**src/rtl/read_control.sv**
```systemverilog
// read_control: async-FIFO read side (pointers, Gray sync of wptr, empty/level/underflow); READ_CONTROL_ALMOST_EMPTY_EN adds raempty
module read_control #(
  parameter int ADDR_WIDTH = 9,
  parameter int SYNC_STAGES = 2
`ifdef READ_CONTROL_ALMOST_EMPTY_EN
  , parameter int AE_THRESH = 4
`endif
) (
  input  logic                  rclk,
  input  logic                  rrst,
  input  logic                  rinc,
  input  logic [ADDR_WIDTH-1:0] wptr_gray,
  output logic                  rempty,
  output logic [ADDR_WIDTH-1:0] rptr_gray,
  output logic [ADDR_WIDTH-2:0] raddr,
  output logic [ADDR_WIDTH-1:0] rlevel,
  output logic                  rerr
`ifdef READ_CONTROL_ALMOST_EMPTY_EN
  , output logic                raempty
`endif
);
  logic [SYNC_STAGES-1:0][ADDR_WIDTH-1:0] sync_q;
  logic [ADDR_WIDTH-1:0] rbin, rbin_next, rgray_next, wsync, wbin, rlevel_next;
  logic pop;
  assign pop = rinc && !rempty;
  assign rbin_next = rbin + ADDR_WIDTH'(pop);
  assign rgray_next = (rbin_next >> 1) ^ rbin_next;
  assign wsync = sync_q[SYNC_STAGES-1];
  assign rlevel_next = wbin - rbin_next;
  assign raddr = rbin[ADDR_WIDTH-2:0];
  always_comb begin
    wbin = '0;
    for (int i = 0; i < ADDR_WIDTH; i++) wbin[i] = ^(wsync >> i);
  end
  always_ff @(posedge rclk)
    if (rrst) sync_q <= '0;
    else sync_q <= {sync_q[SYNC_STAGES-2:0], wptr_gray};
  always_ff @(posedge rclk)
    if (rrst) begin
      rbin <= '0;
      rptr_gray <= '0;
      rempty <= 1'b1;
      rlevel <= '0;
      rerr <= 1'b0;
    end else begin
      rbin <= rbin_next;
      rptr_gray <= rgray_next;
      rempty <= rgray_next == wsync;
      rlevel <= rlevel_next;
      rerr <= rerr | (rinc & rempty);
    end
`ifdef READ_CONTROL_ALMOST_EMPTY_EN
  always_ff @(posedge rclk)
    if (rrst) raempty <= 1'b1;
    else raempty <= rlevel_next <= ADDR_WIDTH'(AE_THRESH);
`endif
endmodule
```
**config.mk**
```make
export PLATFORM = ihp-sg13g2
export DESIGN_NAME = read_control
export DESIGN_NICKNAME = d
export VERILOG_FILES = /design/src/rtl/read_control.sv
export SDC_FILE = /design/constraint.sdc
export NUM_CORES = 1
export LEC_CHECK = 0
export BUFFER_PORTS_ARGS = -buffer_cell sg13g2_buf_2
export CAP_MARGIN = 20
export CORE_ASPECT_RATIO = 1.75
export CORE_MARGIN = 25
export CORE_UTILIZATION = 45
export DETAILED_ROUTE_END_ITERATION = 10
export PLACE_DENSITY_LB_ADDON = 0.08
export SYNTH_ARGS = -nofsm -noshare
export SYNTH_HDL_FRONTEND = slang
export SYNTH_SLANG_ARGS = --single-unit
```
**constraint.sdc**
```tcl
create_clock -name rclk -period 2.96 [get_ports rclk]
set_input_delay 0.592 -clock rclk [delete_from_list [all_inputs] [get_ports rclk]]
set_output_delay 0.592 -clock rclk [all_outputs]
set_load 0.03 [all_outputs]
```
**ihp-sg13g2_excerpts/config.mk**
```make
# From ihp-sg13g2/config.mk (excerpt)
# A value set with ?= is a default, which the design's own settings replace.
export DONT_USE_CELLS += \
sg13g2_lgcp_1 \
sg13g2_sighold \
sg13g2_slgcp_1 \
sg13g2_dfrbp_2
export MIN_ROUTING_LAYER    ?= Metal2
export MAX_ROUTING_LAYER    ?= Metal5
```
**ihp-sg13g2_excerpts/tech.lef**
```lef
# From ihp-sg13g2/lef/sg13g2_tech.lef (excerpt)
LAYER Metal1
  TYPE ROUTING ;
  DIRECTION HORIZONTAL ;
  PITCH 0.42 ;
  WIDTH 0.16 ;
END Metal1
LAYER Metal2
  TYPE ROUTING ;
  DIRECTION VERTICAL ;
  PITCH 0.48 ;
  WIDTH 0.20 ;
END Metal2
LAYER Metal3
  TYPE ROUTING ;
  DIRECTION HORIZONTAL ;
  PITCH 0.42 ;
  WIDTH 0.20 ;
END Metal3
LAYER Metal4
  TYPE ROUTING ;
  DIRECTION VERTICAL ;
  PITCH 0.48 ;
  WIDTH 0.20 ;
END Metal4
LAYER Metal5
  TYPE ROUTING ;
  DIRECTION HORIZONTAL ;
  PITCH 0.42 ;
  WIDTH 0.20 ;
END Metal5
# From ihp-sg13g2/lef/sg13g2_stdcell.lef (excerpt)
SITE CoreSite
  CLASS CORE ;
  SIZE 0.48 BY 3.78 ;
END CoreSite
```
**ihp-sg13g2_excerpts/setRC.tcl**
```tcl
# From ihp-sg13g2/setRC.tcl (excerpt)
# kohm/um and pF/um, for estimates until the routed wires are extracted.
set_layer_rc -layer Metal2 -resistance 2.53519E-03 -capacitance 1.69121E-04
set_layer_rc -layer Metal3 -resistance 1.54329E-03 -capacitance 1.82832E-04
set_layer_rc -layer Metal4 -resistance 6.31424E-04 -capacitance 1.66454E-04
set_layer_rc -layer Metal5 -resistance 6.84051E-04 -capacitance 8.57431E-05
set_wire_rc -signal -resistance 2.07259E-03 -capacitance 1.73072E-04
set_wire_rc -clock -resistance 2.48603E-03 -capacitance 1.44812E-04
```
**ihp-sg13g2_excerpts/cells.lib**
```liberty
/* An excerpt, not the whole library; the values are those that the flow read. It holds, for a
   selection of cell families, the type with the most instances after synthesis of the first run. It
   also covers part of the worst setup path after layout of the first run. Delay tables are given
   for some arcs of that path, cut to the rows and columns near its slews and loads. Of an arc's
   conditions, only those that set its delay on the path are kept. The other tables are samples, cut
   to their first index points. Everything else is left out. */
/* ihp-sg13g2/lib/sg13g2_stdcell_typ_1p20V_25C.lib */
library (sg13g2_stdcell_typ_1p20V_25C) {
  delay_model : table_lookup;
  capacitive_load_unit (1,pf);
  leakage_power_unit : "1pW";
  time_unit : "1ns";
  voltage_unit : "1V";
  nom_temperature : 25;
  nom_voltage : 1.2;
  operating_conditions (sg13g2_stdcell_typ_1p20V_25C) {
    process : 1;
    temperature : 25;
    voltage : 1.2;
  }
  power_lut_template (POWER_7x7ds1) {
    variable_1 : input_transition_time;
    variable_2 : total_output_net_capacitance;
  }
  lu_table_template (TIMING_DELAY_7x7ds1) {
    variable_1 : input_net_transition;
    variable_2 : total_output_net_capacitance;
  }
  power_lut_template (passive_POWER_7x1ds1) {
    variable_1 : input_transition_time;
  }
  cell (sg13g2_a221oi_1) {
    area : 14.5152;
    pin (Y) {
      direction : "output";
      function : "!((A1*A2)+(B1*B2)+C1)";
      timing () {
        related_pin : "B1";
        timing_sense : negative_unate;
        timing_type : combinational;
        when : "(A1 * !A2 * B2 * !C1)";
        cell_rise (TIMING_DELAY_7x7ds1) {
          index_1 ("0.174, 0.3294");
          index_2 ("0.0234, 0.039");
          values ( \
            "0.351917, 0.490416", \
            "0.40228, 0.54362" \
          );
        }
      }
    }
    pin (A1) {
      direction : "input";
      capacitance : 0.00296655;
    }
    pin (A2) {
      direction : "input";
      capacitance : 0.00300247;
    }
    pin (B1) {
      direction : "input";
      capacitance : 0.00292453;
    }
    pin (B2) {
      direction : "input";
      capacitance : 0.00302059;
    }
    pin (C1) {
      direction : "input";
      capacitance : 0.0028559;
    }
  }
  cell (sg13g2_dfrbpq_1) {
    area : 48.9888;
    cell_leakage_power : 510.516;
    pin (Q) {
      direction : "output";
      function : "IQ";
    }
    pin (CLK) {
      direction : "input";
      capacitance : 0.00276968;
      internal_power () {
        rise_power (passive_POWER_7x1ds1) {
          index_1 ("0.0186, 0.0966, 0.174");
          values ( \
            "0.0110468, 0.0106605, 0.0106869" \
          );
        }
      }
    }
    pin (D) {
      direction : "input";
      capacitance : 0.00141962;
    }
    pin (RESET_B) {
      direction : "input";
      capacitance : 0.00508666;
    }
    ff (IQ,IQN) {
      clear : "RESET_B'";
      clocked_on : "CLK";
      next_state : "D";
    }
  }
  cell (sg13g2_mux2_1) {
    area : 18.144;
    pin (X) {
      direction : "output";
      function : "(!S*A0)+(S*A1)";
      timing () {
        related_pin : "S";
        timing_sense : negative_unate;
        timing_type : combinational;
        when : "(A0 * !A1)";
        cell_rise (TIMING_DELAY_7x7ds1) {
          index_1 ("0.0186, 0.0966");
          index_2 ("0.001, 0.0234, 0.039");
          values ( \
            "0.115562, 0.184804, 0.228487", \
            "0.148863, 0.218209, 0.261906" \
          );
        }
      }
    }
    pin (A0) {
      direction : "input";
      capacitance : 0.00278055;
    }
    pin (A1) {
      direction : "input";
      capacitance : 0.00288461;
    }
    pin (S) {
      direction : "input";
      capacitance : 0.00505031;
    }
  }
  cell (sg13g2_nand4_1) {
    area : 10.8864;
    pin (Y) {
      direction : "output";
      function : "!(A*B*C*D)";
      timing () {
        related_pin : "B";
        timing_sense : negative_unate;
        timing_type : combinational;
        cell_fall (TIMING_DELAY_7x7ds1) {
          index_1 ("0.0186, 0.0966");
          index_2 ("0.001, 0.0234");
          values ( \
            "0.0712232, 0.249198", \
            "0.0971045, 0.281225" \
          );
        }
      }
    }
    pin (A) {
      direction : "input";
      capacitance : 0.00287103;
    }
    pin (B) {
      direction : "input";
      capacitance : 0.00301034;
    }
    pin (C) {
      direction : "input";
      capacitance : 0.00302907;
    }
    pin (D) {
      direction : "input";
      capacitance : 0.00299934;
    }
  }
  cell (sg13g2_nor2_1) {
    area : 7.2576;
    cell_leakage_power : 82.9235;
    pin (Y) {
      direction : "output";
      function : "!(A+B)";
    }
    pin (A) {
      direction : "input";
      capacitance : 0.00304068;
    }
    pin (B) {
      direction : "input";
      capacitance : 0.00291906;
    }
  }
  cell (sg13g2_nor3_2) {
    area : 16.3296;
    pin (Y) {
      direction : "output";
      function : "!(A+B+C)";
      timing () {
        related_pin : "C";
        timing_sense : negative_unate;
        timing_type : combinational;
        cell_rise (TIMING_DELAY_7x7ds1) {
          index_1 ("0.0966, 0.174");
          index_2 ("0.001, 0.0468");
          values ( \
            "0.0695274, 0.282839", \
            "0.0837911, 0.313448" \
          );
        }
      }
    }
    pin (A) {
      direction : "input";
      capacitance : 0.00575969;
    }
    pin (B) {
      direction : "input";
      capacitance : 0.0057518;
    }
    pin (C) {
      direction : "input";
      capacitance : 0.00557185;
    }
  }
  cell (sg13g2_o21ai_1) {
    area : 9.072;
    pin (Y) {
      direction : "output";
      function : "!((A1+A2)*B1)";
      timing () {
        related_pin : "B1";
        timing_sense : negative_unate;
        timing_type : combinational;
        when : "(!A1 * A2)";
        cell_rise (TIMING_DELAY_7x7ds1) {
          index_1 ("0.0966, 0.174, 0.3294");
          index_2 ("0.001, 0.0234, 0.039");
          values ( \
            "0.049992, 0.147256, 0.200681", \
            "0.0625123, 0.18345, 0.241251", \
            "0.0802571, 0.241576, 0.311932" \
          );
        }
      }
    }
    pin (A1) {
      direction : "input";
      capacitance : 0.00337155;
    }
    pin (A2) {
      direction : "input";
      capacitance : 0.0033406;
    }
    pin (B1) {
      direction : "input";
      capacitance : 0.00320963;
    }
  }
  cell (sg13g2_xnor2_1) {
    area : 14.5152;
    cell_leakage_power : 194.767;
    pin (Y) {
      direction : "output";
      function : "!(A^B)";
      timing () {
        related_pin : "B";
        timing_sense : non_unate;
        timing_type : combinational;
        cell_fall (TIMING_DELAY_7x7ds1) {
          index_1 ("0.0186, 0.0966, 0.174");
          index_2 ("0.001, 0.0234, 0.039");
          values ( \
            "0.0417193, 0.137047, 0.201079", \
            "0.0675306, 0.173567, 0.238452", \
            "0.0833229, 0.204682, 0.272579" \
          );
        }
      }
      internal_power () {
        related_pin : "B";
        rise_power (POWER_7x7ds1) {
          index_1 ("0.0186, 0.0966, 0.174");
          index_2 ("0.001, 0.0234");
          values ( \
            "0.00795466, 0.0079216", \
            "0.00761747, 0.00777512", \
            "0.00762305, 0.00778906" \
          );
        }
      }
    }
    pin (A) {
      direction : "input";
      capacitance : 0.00562179;
    }
    pin (B) {
      direction : "input";
      capacitance : 0.00508831;
    }
  }
}
```
==> After elaboration in Yosys (flattened, before gate mapping) <==
Index checks and enable logic that the tools add are counted.
{ "word_totals": {"ff_bits": 47, "inputBits": 12, "word_cells": 24} }
{ "op_classes": {"addsub": 2, "eq_ne": 1, "bitwise": 3, "n_reduce_logical": 11} }
{ "ops": {"columns": ["operator", "count"], "rows": [
  ["9-bit XOR reduction", 9],
  ["9-bit by 1-bit adder with 9-bit output", 1],
  ["9-bit equality test", 1],
  ["9-bit subtractor", 1],
  ["8-bit by 9-bit bitwise XOR with 9-bit output", 1],
  ["1-bit AND", 1],
  ["1-bit logical AND", 1],
  ["1-bit logical NOT", 1],
  ["1-bit bitwise OR", 1]
]} }

==> Longest topological paths before layout <==
Gate-level depths: netlist of the first run.
{ "logic_depth": {"ltp_word": 5, "ltp_mapped": 14, "ltp_nobuf": 11} }

==> Least setup slack after synthesis of the first run <==
Ideal clock, no wire load.
{ "synth_timing": {"path_type": "register -> register", "from": "register sync_q, in the netlist wsync[8]", "to": "register rlevel[8]", "path_stages_with_launch": 12, "t_arrival_ns": 2.333, "path_buffers": 0, "required_time_ns": 2.842, "slack_ns": 0.509, "synth_period_minus_slack_ns": 2.451, "cell_sequence": "dfrbpq_1 xnor2_1 xnor2_1 xnor2_1 nand2_1 a221oi_1 a221oi_1 o21ai_1 nor3_2 a221oi_1 o21ai_1 mux2_1"} }
{ "synth_via": {"elab_chain_len": 2} }
{ "synth_rtl": {"columns": ["item", "line", "text"], "rows": [
  ["start, declared", "22", "logic [SYNC_STAGES-1:0][ADDR_WIDTH-1:0] sync_q;"],
  ["start signal, assigned", "37", "else sync_q <= {sync_q[SYNC_STAGES-2:0], wptr_gray};"],
  ["9-bit XOR reduction", "33", "for (int i = 0; i < ADDR_WIDTH; i++) wbin[i] = ^(wsync >> i);"],
  ["9-bit subtractor *", "29", "assign rlevel_next = wbin - rbin_next;"],
  ["end signal, assigned", "49", "rlevel <= rlevel_next;"],
  ["end, declared", "16", "output logic [ADDR_WIDTH-1:0] rlevel,"]
]} }
Every way passes the cells marked *; elsewhere a longest branch is shown, timed or not.
A chain may end at the register's enable or synchronous reset.

==> Worst setup path in the final report of the first run <==
{ "layout_timing": {"from": "register sync_q, in the netlist wsync[4]", "to": "register rlevel[7]"} }
Same word-level chain as after synthesis.

==> Cells and area after synthesis of the first run, for the excerpt's cell types <==
{ "synth_cell_usage": {"columns": ["cell_type", "count", "total_area_um2"], "rows": [
  ["dfrbpq_1", 46, 2253.5],
  ["nor2_1", 36, 261.3],
  ["xnor2_1", 35, 508.0],
  ["o21ai_1", 19, 172.4],
  ["mux2_1", 5, 90.7],
  ["a221oi_1", 5, 72.6],
  ["nand4_1", 3, 32.7],
  ["nor3_2", 1, 16.3],
  ["types not in the excerpt (24)", 123, 1228.2],
  ["total", 273, 4635.6]
]} }

==> Worst setup path after layout of the first run, arc by arc <==
Extracted parasitics: loads include the wires, and delays are computed at the effective capacitance, not at the whole load.
{ "layout_launch": {"path_type": "register -> register", "launch_clk_at_ns": 0.2207} }
{ "layout_arcs": {"columns": ["cell_type", "pins", "edge_in_out", "input_wire_delay_ns", "input_slew_ns", "load_pF", "arc_delay_ns", "out_arrival_ns"], "rows": [
  ["dfrbpq_1", "CLK->Q", "rise->rise", 0.0000, 0.0416, 0.0452, 0.2926, 0.5133],
  ["xnor2_1", "A->Y", "rise->rise", 0.0004, 0.1880, 0.0231, 0.2488, 0.7626],
  ["xnor2_1", "A->Y", "rise->rise", 0.0001, 0.2211, 0.0059, 0.1500, 0.9126],
  ["xnor2_1", "B->Y", "rise->fall", 0.0001, 0.0966, 0.0368, 0.2289, 1.1416],
  ["o21ai_1", "B1->Y", "fall->rise", 0.0009, 0.2284, 0.0055, 0.0959, 1.2384],
  ["nand4_1", "B->Y", "rise->fall", 0.0001, 0.0913, 0.0163, 0.2202, 1.4587],
  ["a221oi_1", "B1->Y", "fall->rise", 0.0004, 0.2089, 0.0244, 0.3723, 1.8314],
  ["o21ai_1", "A1->Y", "rise->fall", 0.0003, 0.3585, 0.0176, 0.2231, 2.0548],
  ["nor3_2", "C->Y", "fall->rise", 0.0002, 0.1613, 0.0182, 0.1664, 2.2214],
  ["mux2_1", "S->X", "rise->fall", 0.0002, 0.1586, 0.0035, 0.1965, 2.4181],
  ["a21o_1", "B1->X", "fall->fall", 0.0000, 0.0362, 0.0067, 0.1138, 2.5319],
  ["mux2_1", "S->X", "fall->rise", 0.0000, 0.0370, 0.0023, 0.1273, 2.6593]
]} }
{ "layout_capture": {"t_arrival_ns": 2.6593, "required_time_ns": 3.0754, "slack_ns": 0.4161} }

==> results.yml, run 1 <==
sta:
  fin_skew_ns: 0.008437
  drv_fanout: 0
  rsz0062_at_grt: "false"
  slew_viol_final: 0
  setup_viol: 0
  timing.fmax_ghz: 0.3931
  worst_pin_slew_ns: 0.3585
  finalSetupTns_ns: 0
  hold_violations: 0
  finalCriticalPeriod_ns: 2.544
  period_share: 0.8594
  slew_headroom: 0.8570
worst_setup_path:
  crit_path_frequent_cell: "xnor2_1"
  start_kind: "flip-flop"
  cpMaxStageDelayCell: "a221oi_1"
  critPathKind: "reg -> reg"
  cp-end-kind: "flip-flop"
  slowest_delay_ns: 0.37
  crit_fanout: 8
  reg2reg_slack_ns: 0.42
  endpoint: "rlevel[7]"
  r2r-start: "wsync[4]"
  crit_chain: "xnor2_1 -> xnor2_1 -> xnor2_1 -> o21ai_1 -> nand4_1 -> a221oi_1 -> o21ai_1 -> nor3_2 -> mux2_1 -> a21o_1 -> mux2_1"
  worstPathArrival_ns: 2.66
  crit_required_ns: 3.08
  timing.rr.end: "rlevel[7]"
  cp-startpoint: "wsync[4]"
  r2r_cells: 11
pwr:
  swShare: 0.1906
  seqPwrFrac: 0.671
  ir_drop_mv: 1.972
  combPwrFrac: 0.145
  pwr_density_cell_mw_per_mm2: 246.3
  pwr-share-clk: 0.184
  p_leak_nw: 307.3
  p_int_mw: 1.080
  p_sw_mw: 0.2544
clock_network:
  cts_max_level: 3
  cts_setup_buffers: 0
  cts_sinks: 46
  cts_buffers: 9
  ctsHoldBuffers: 0
  clk_latency_ns: 0.23
  root_buffer: "buf_4"
  cts-resized-gates: 0
  clockBufferDepth: 2
  cts_tree: "built"
  path_clk_slew_ns: 0.05
synth:
  yosysWarnings: 1
  avgSynthCellArea_um2: 16.98
  synth_compound_area_frac: 0.09508
  ys_ff_latch: 46
  synth.top_cells.by_area: "dfrbpq_1, xnor2_1, nor2_1"
  synthSimpleGateAreaFrac: 0.1918
  synth_flop_cell: "dfrbpq_1"
  synth_common_cells: "dfrbpq_1, nor2_1, xnor2_1, nor2b_1, o21ai_1"
  synth_xor_area_frac: 0.1503
  synth_cell_types: 32
  yosys.cell_count.top_type: "dfrbpq_1"
  ys_seq_area_frac: 0.4861
  synth_top_area_frac: 0.4861
  synthCells: 273
  syn_area_mm2: 0.004636
  synth_comb_area_leader: "simple AND/OR/NAND/NOR gates"
  synthMuxAreaShare: 0.02818
  yosysTopAreaCell: "dfrbpq_1"
global_routing:
  grt_max_degree: 9
  grt_pass1_wl_mm: 12.90
  grtUsageTotal: 0.05133
  grt-ovfl-total: 0
  grt_pass1_vias: 2001
  antenna_found_initial: 0
routing:
  route.detailed.drc: 0
  first_iter_violations: 107
  firstDrtPassIters: 4
  wirelength_mm: 7.855
  final_antenna_net_count: 0
  vias: 1955
  wl_per_cell_um: 21.12
  drt-vias-per-instance: 5.255
floorplan:
  core_mm2: 0.01003
  rows: 35
  n_tap_cell: 0
  dieArea_mm2: 0.02335
  ios: 40
  fp.dieH_um: 184.3
  initial_core_util: 0.4620
  die_w_um: 126.7
cells_and_area:
  design_area_mm2: 0.005421
  num-fill-cells: 590
  layout.nets: 384
  area_delta_synth_final_pct: 16.95
  drive_gt1_frac: 0.1425
  diodes: 0
placed_design:
  dp_hpwl_mm: 6.370
  portBuffers: 39
  place_area_mm2: 0.005280
  finalWeightedCongestion: 0.4863
run_status:
  status: "complete, no violations"
flow_run:
  maxCapViolations: 0
hold_path:
  hold_path_class: "reg -> reg"
-- cells in the final DEF, fill, tap and decap left out, drive strengths merged --
cell type / count
nand4: 3
nand2b: 3
tiehi: 46
xnor2: 35
dfrbpq: 46
nor3: 5
buf: 66
nand3b: 1
o21ai: 19
and3: 1
a21oi: 14
a21o: 2
nor2b: 26
and2: 6
inv: 11
nand2: 13
or4: 1
nor2: 36
a22oi: 4
nand3: 2
xor2: 13
nor4: 3
mux2: 7
or2: 4
a221oi: 5
-- area by class of cell --
| type | instances | area (µm²) | area share |
|---|---|---|---|
| clock buffer | 9 | 130.6 | 0.02410 |
| clock inverter | 2 | 10.89 | 0.002008 |
| inverter | 9 | 50.80 | 0.009371 |
| multi-input combinational | 203 | 2157 | 0.3979 |
| sequential | 46 | 2253 | 0.4157 |
| tie | 46 | 333.8 | 0.06158 |
| timing repair buffer | 57 | 484.4 | 0.08936 |
-- registers in the layout, summed over array words and instances, names as in the netlist --
register / flops
sync_q: 9
rbin: 9
wsync: 9
rempty: 1
rptr_gray: 8
rlevel: 9
rerr: 1
-- routing by layer --
| layer | up-vias | GRT usage | routed length [µm] |
|---|---|---|---|
| Metal4 | 0 | 0 | 259 |
| Metal5 | - | 0 | 0 |
| Metal1 | 1089 | - | - |
| Metal2 | 836 | 0.1499 | 4764 |
| Metal3 | 30 | 0.06542 | 2830 |
-- worst min path at each step --
| stage | start | end | slack (ns) | cells after the start |
|---|---|---|---|---|
| after floorplan | sync_q[0] | wsync[0] | 0.25 | 1 |
| after global placement | sync_q[5] | wsync[5] | 0.25 | 1 |
| after detailed placement | sync_q[3] | wsync[3] | 0.25 | 1 |
| after CTS | sync_q[3] | wsync[3] | 0.25 | 1 |
| after global routing | sync_q[1] | wsync[1] | 0.26 | 1 |
| final | sync_q[7] | wsync[7] | 0.25 | 1 |
-- critical path: cells and delay by family (launching register included) --
| family | cells | cell delay [ns] |
|---|---|---|
| mux | 2 | 0.33 |
| compound gates | 4 | 0.80 |
| flops | 1 | 0.29 |
| xor+xnor | 3 | 0.63 |
| simple gates | 2 | 0.39 |
-- power groups by stage --
stage          sequential, mW  clock [mW]  combinational, mW
4_1_cts                 0.896       0.257              0.197
3_5_place_dp            0.907           0              0.196
2_1_floorplan           0.928           0              0.123
3_3_place_gp            0.906           0              0.194
5_1_grt                 0.898       0.281              0.218
6_report                0.896       0.245              0.194
-- through the flow --
stage | util | hold slack (ns) | setup WS, ns | cells | total power, mW
global route | 0.5403 | 0.2580 | 0.1098 | 372 | 1.397
CTS | 0.5403 | 0.2537 | 0.3921 | 372 | 1.349
detailed placement | 0.5262 | 0.2486 | 0.3152 | 361 | 1.103
finish | 0.5403 | 0.2550 | 0.4161 | 372 | 1.335
global placement | 0.5262 | 0.2484 | 0.3852 | 361 | 1.101
floorplan | - | 0.2464 | 0.5094 | 318 | 1.051
-- cells by family after synthesis --
family          count (synthesis)
mux                             7
xor+xnor                       48
buf+inv                        23
simple gates                  104
flops                          46
compound gates                 44
other cells                     1
Note: power is estimated with default switching activity, not from simulation.
==> run 2, diff against run 1 <==
CORE_UTILIZATION = 55   (was 45)
==> run 2 against run 1 <==
Critical endpoint is now rlevel[8]. Register-to-register slack worse by 0.07 ns. Critical path depth increased by 1. Non-clock buffer count is the same. Global-route usage is 0.42 points higher.
==> results.yml, run 2 (same netlist as run 1, synthesis figures left out) <==
cells_and_area:
  area_delta_synth_final_pct: 16.99
  drive_gt1_frac: 0.1452
  layout.nets: 384
  diodes: 0
  stdcell_count: 372
  final_cell_mix: "dfrbpq_1, tiehi, buf_2"
routing:
  first_iter_violations: 174
  routed-wl-metal3_mm: 2.678
  drt-vias-per-instance: 5.274
  firstDrtPassIters: 4
  vias: 1962
  route.detailed.drc: 0
  final_antenna_net_count: 0
  drt-metal2-wl_mm: 4.722
  wl_per_cell_um: 20.85
  route.metal4.wl_um: 356
  wirelength_mm: 7.757
sta:
  drv_fanout: 0
  slew_headroom: 0.8300
  worst_pin_slew_ns: 0.4263
  period_share: 0.8839
  fin_hold_ws_ns: 0.2539
  slew_viol_final: 0
  hold_violations: 0
  timing.fmax_ghz: 0.3822
  finalCriticalPeriod_ns: 2.616
  setup_viol: 0
  rsz0062_at_grt: "false"
  fin_skew_ns: 0.006444
  finalSetupTns_ns: 0
global_routing:
  grtUsageTotal: 0.05552
  grt-ovfl-total: 0
  antenna_found_initial: 0
  grt_max_degree: 9
  grt_pass1_vias: 1864
  grt_pass1_wl_mm: 12.27
worst_setup_path:
  crit_family: "compound AO/OA/AOI/OAI gates"
  cp_num_buf_inv: 1
  cpMaxStageDelayCell: "a221oi_1"
  r2r_cells: 12
  critPathKind: "reg -> reg"
  crit_required_ns: 3.07
  r2r-start: "wsync[4]"
  worstPathArrival_ns: 2.73
  crit_chain: "xnor2_1 -> xnor2_1 -> xnor2_1 -> buf_1 -> o21ai_1 -> nand4_1 -> a221oi_1 -> o21ai_1 -> nor3_2 -> a221oi_1 -> o21ai_1 -> mux2_1"
  reg2reg_slack_ns: 0.34
  cp-end-kind: "flip-flop"
  timing.rr.end: "rlevel[8]"
  start_kind: "flip-flop"
  crit_fanout: 7
  slowest_delay_ns: 0.42
flow_run:
  maxCapViolations: 0
placed_design:
  finalWeightedCongestion: 0.5135
  placed_cells: 358
  dp_hpwl_mm: 6.285
  portBuffers: 39
floorplan:
  dieArea_mm2: 0.02047
  rows: 31
  initial_core_util: 0.5764
  n_tap_cell: 0
  die_w_um: 119.4
  fp.dieH_um: 171.5
  ios: 40
  core_mm2: 0.008043
clock_network:
  cts_setup_buffers: 0
  clk_latency_ns: 0.22
  root_buffer: "buf_4"
  ctsHoldBuffers: 0
  cts_sinks: 46
  cts-resized-gates: 0
  cts_buffers: 9
  cts_tree: "built"
  cts_max_level: 3
  path_clk_slew_ns: 0.05
  clockBufferDepth: 2
pwr:
  ir_drop_mv: 8.757
  finalPower_mw: 1.340
  p_leak_nw: 185.9
  pwr_density_cell_mw_per_mm2: 247.1
hold_path:
  hp-start: "sync_q[2]"
  holdPathStages: 1
  min_to: "wsync[2]"
  hold_path_class: "reg -> reg"
run_status:
  status: "complete, no violations"
run 2: cell types whose count changed in the layout (fill, tap and decap cells not counted):
| cell | previous run | this run |
|---|---|---|
| buf_2 | 39 | 40 |
| buf_1 | 18 | 17 |
run 2: final cells by class:
type	instances	area, µm²
fillers	428	2620
flip-flops and latches	46	2253
multi-input cells	203	2157
repair buffers	57	486.3
tie cells	46	333.8
clock buffers	9	130.6
inverters	9	50.80
clock inverters	2	10.89
run 2: power by group:
group	switching (mW)	total [mW]	internal, mW
registers	0.0105	0.895	0.884
logic	0.117	0.203	0.0861
clock network	0.128	0.242	0.114
run 2: through the flow:
stage / cell area (µm²) / utilization / setup slack, ns
2_1_floorplan: 4962 / - / 0.5094
3_3_place_gp: 5258 / 0.6537 / 0.2987
3_5_place_dp: 5258 / 0.6537 / 0.2038
4_1_cts: 5400 / 0.6713 / 0.2840
5_1_grt: 5423 / 0.6743 / 0.1041
6_report: 5423 / 0.6743 / 0.3437
run 2: per-layer routing:
layer	part of all wire	global-route usage	up-vias
Metal5	0	0	-
Metal4	0.046	0	0
Metal3	0.35	0.06833	55
Metal2	0.61	0.1659	817
Metal1	-	-	1090
run 2: worst max-delay path by stage:
stage,startpoint,end,depth (start not counted)
floorplan,wsync[8],rlevel[8],11
global placement,rinc,rlevel[8],12
detailed placement,rinc,rlevel[8],12
CTS,wsync[4],rlevel[8],11
global route,wsync[4],rlevel[8],12
finish,wsync[4],rlevel[8],12
run 2: worst reg2reg max path: stages, from the launching register on:
cell	delay, ns
dfrbpq_1	0.29
xnor2_1	0.23
xnor2_1	0.15
xnor2_1	0.17
buf_1	0.12
o21ai_1	0.06
nand4_1	0.22
a221oi_1	0.42
o21ai_1	0.24
nor3_2	0.16
a221oi_1	0.13
o21ai_1	0.14
mux2_1	0.18
==> run 3, diff against run 2 <==
clock period = 2.5 ns   (was 2.96 ns; I/O delays follow)
==> run 3 against run 2 <==
Register-to-register slack got worse by 0.12 ns. Clock skew is essentially flat. Sequential power is 18% higher. Fmax up 15%. First-iteration DRC count shrank 34%. Sequential cell count unchanged. Clock-buffer cell count did not move. Non-clock buffer count up 9. Critical path depth did not move. Sequential share of layout area down 0.49 points. Design area up 1.2%.
==> results.yml, run 3 (same netlist as run 1, synthesis figures left out) <==
sta:
  setup_slack_ns: 0.2224
  finalSetupTns_ns: 0
  drv_fanout: 0
  finalCriticalPeriod_ns: 2.278
  hold_violations: 0
  slew_viol_final: 0
  timing.fmax_ghz: 0.4391
  fin_skew_ns: 0.006459
  slew_headroom: 0.9094
  period_share: 0.9110
  worst_pin_slew_ns: 0.2272
  rsz0062_at_grt: "false"
  setup_viol: 0
routing:
  route.detailed.drc: 0
  final_antenna_net_count: 0
  wl_per_cell_um: 21.23
  route.metal4.wl_um: 636
  first_iter_violations: 115
  drt-metal2-wl_mm: 4.770
  drt-vias-per-instance: 5.394
  routed-wl-metal3_mm: 2.680
  wirelength_mm: 8.087
  vias: 2055
  firstDrtPassIters: 4
run_status:
  status: "complete, no violations"
worst_setup_path:
  crit_chain: "xnor2_1 -> xnor2_1 -> xnor2_1 -> buf_2 -> o21ai_1 -> nand4_1 -> a221oi_1 -> o21ai_1 -> nor3_2 -> a221oi_1 -> o21ai_1 -> mux2_1"
  crit_family: "compound AO/OA/AOI/OAI gates"
  crit_fanout: 6
  r2r_cells: 12
  start_kind: "flip-flop"
  cp-end-kind: "flip-flop"
  worstPathArrival_ns: 2.40
  path_depth: 12
  cpMaxStageDelayCell: "dfrbpq_1"
  crit_required_ns: 2.62
  slowest_delay_ns: 0.25
  cp_num_buf_inv: 1
  critPathKind: "reg -> reg"
flow_run:
  maxCapViolations: 0
floorplan:
  rows: 31
  die_w_um: 119.4
  initial_core_util: 0.5764
  n_tap_cell: 0
  dieArea_mm2: 0.02047
  ios: 40
  fp.dieH_um: 171.5
  core_mm2: 0.008043
clock_network:
  cts_max_level: 3
  clk_latency_ns: 0.23
  cts_buffers: 9
  cts_sinks: 46
  cts_tree: "built"
  ctsHoldBuffers: 0
  root_buffer: "buf_4"
  clockBufferDepth: 2
  path_clk_slew_ns: 0.05
cells_and_area:
  final_cell_mix: "dfrbpq_1, tiehi, buf_2"
  layout.nets: 393
  drive_gt1_frac: 0.1417
  diodes: 0
  area_delta_synth_final_pct: 18.40
hold_path:
  holdPathStages: 1
  hold_path_class: "reg -> reg"
pwr:
  ir_drop_mv: 3.235
  combPwrFrac: 0.152
  swShare: 0.1906
  pwr_density_cell_mw_per_mm2: 289.4
  seqPwrFrac: 0.667
  p_leak_nw: 180.9
  pwr-share-clk: 0.180
  p_sw_mw: 0.3027
  p_int_mw: 1.285
global_routing:
  antenna_found_initial: 0
  grtUsageTotal: 0.05769
  grt_pass1_vias: 1961
  grt-ovfl-total: 0
  grt_pass1_wl_mm: 12.52
  grt_max_degree: 9
placed_design:
  place_ws_ns: 0.1532
  dp_hpwl_mm: 6.447
  portBuffers: 39
  finalWeightedCongestion: 0.4986
## run 3: changes by cell type in the layout (fill, tap and decap cells not counted)
| cell | change |
|---|---|
| buf_1 | +9 |
## run 3: per-stage QoR
step	utilization	power [mW]	cell area [µm²]	hold WS [ns]	std cells
floorplan	-	1.244	4962	0.2464	318
global placement	0.6628	1.305	5331	0.2484	368
detailed placement	0.6628	1.309	5331	0.2489	368
CTS	0.6804	1.595	5472	0.2584	379
global route	0.6824	1.656	5489	0.2601	381
finish	0.6824	1.588	5489	0.2582	381
## run 3: power groups by stage
stage	Combinational, mW	Sequential [mW]	Clock, mW
finish	0.242	1.06	0.287
global placement	0.232	1.07	0
CTS	0.238	1.06	0.297
floorplan	0.146	1.10	0
detailed placement	0.236	1.07	0
global route	0.268	1.06	0.326
## run 3: worst paths after layout
path	startpoint	to	slack (ns)
min reg2reg	sync_q[0]	wsync[0]	0.26
min	sync_q[0]	wsync[0]	0.26
max	wsync[8]	rlevel[8]	0.22
max reg2reg	wsync[8]	rlevel[8]	0.22
## run 3: final cells by class
type,instances,area (µm²)
inverters,9,50.80
flip-flops and latches,46,2253
fillers,426,2555
tie cells,46,333.8
clock inverters,2,10.89
repair buffers,66,551.6
multi-input cells,203,2157
clock buffers,9,130.6
## run 3: repair_timing
item,CTS,global route
setup buffers,0,2
gates resized for setup,0,0
setup endpoints to repair,0,2
hold endpoints to repair,0,0
## run 3: worst reg2reg max path: cells and delay by family, from the launching register on
family                 cells  stage delay, ns
AO/OA/AOI/OAI              5            0.76
flip-flops                 1            0.25
XOR/XNOR                   3            0.50
multiplexers               1            0.18
AND/OR/NAND/NOR            2            0.34
buffers and inverters      1            0.13
## run 3: per-layer routing
metal | part of all wire | GRT usage | up-vias
Metal4 | 0.079 | 0.005584 | 0
Metal3 | 0.33 | 0.07063 | 91
Metal1 | - | - | 1110
Metal5 | 0 | 0 | -
Metal2 | 0.59 | 0.1673 | 854
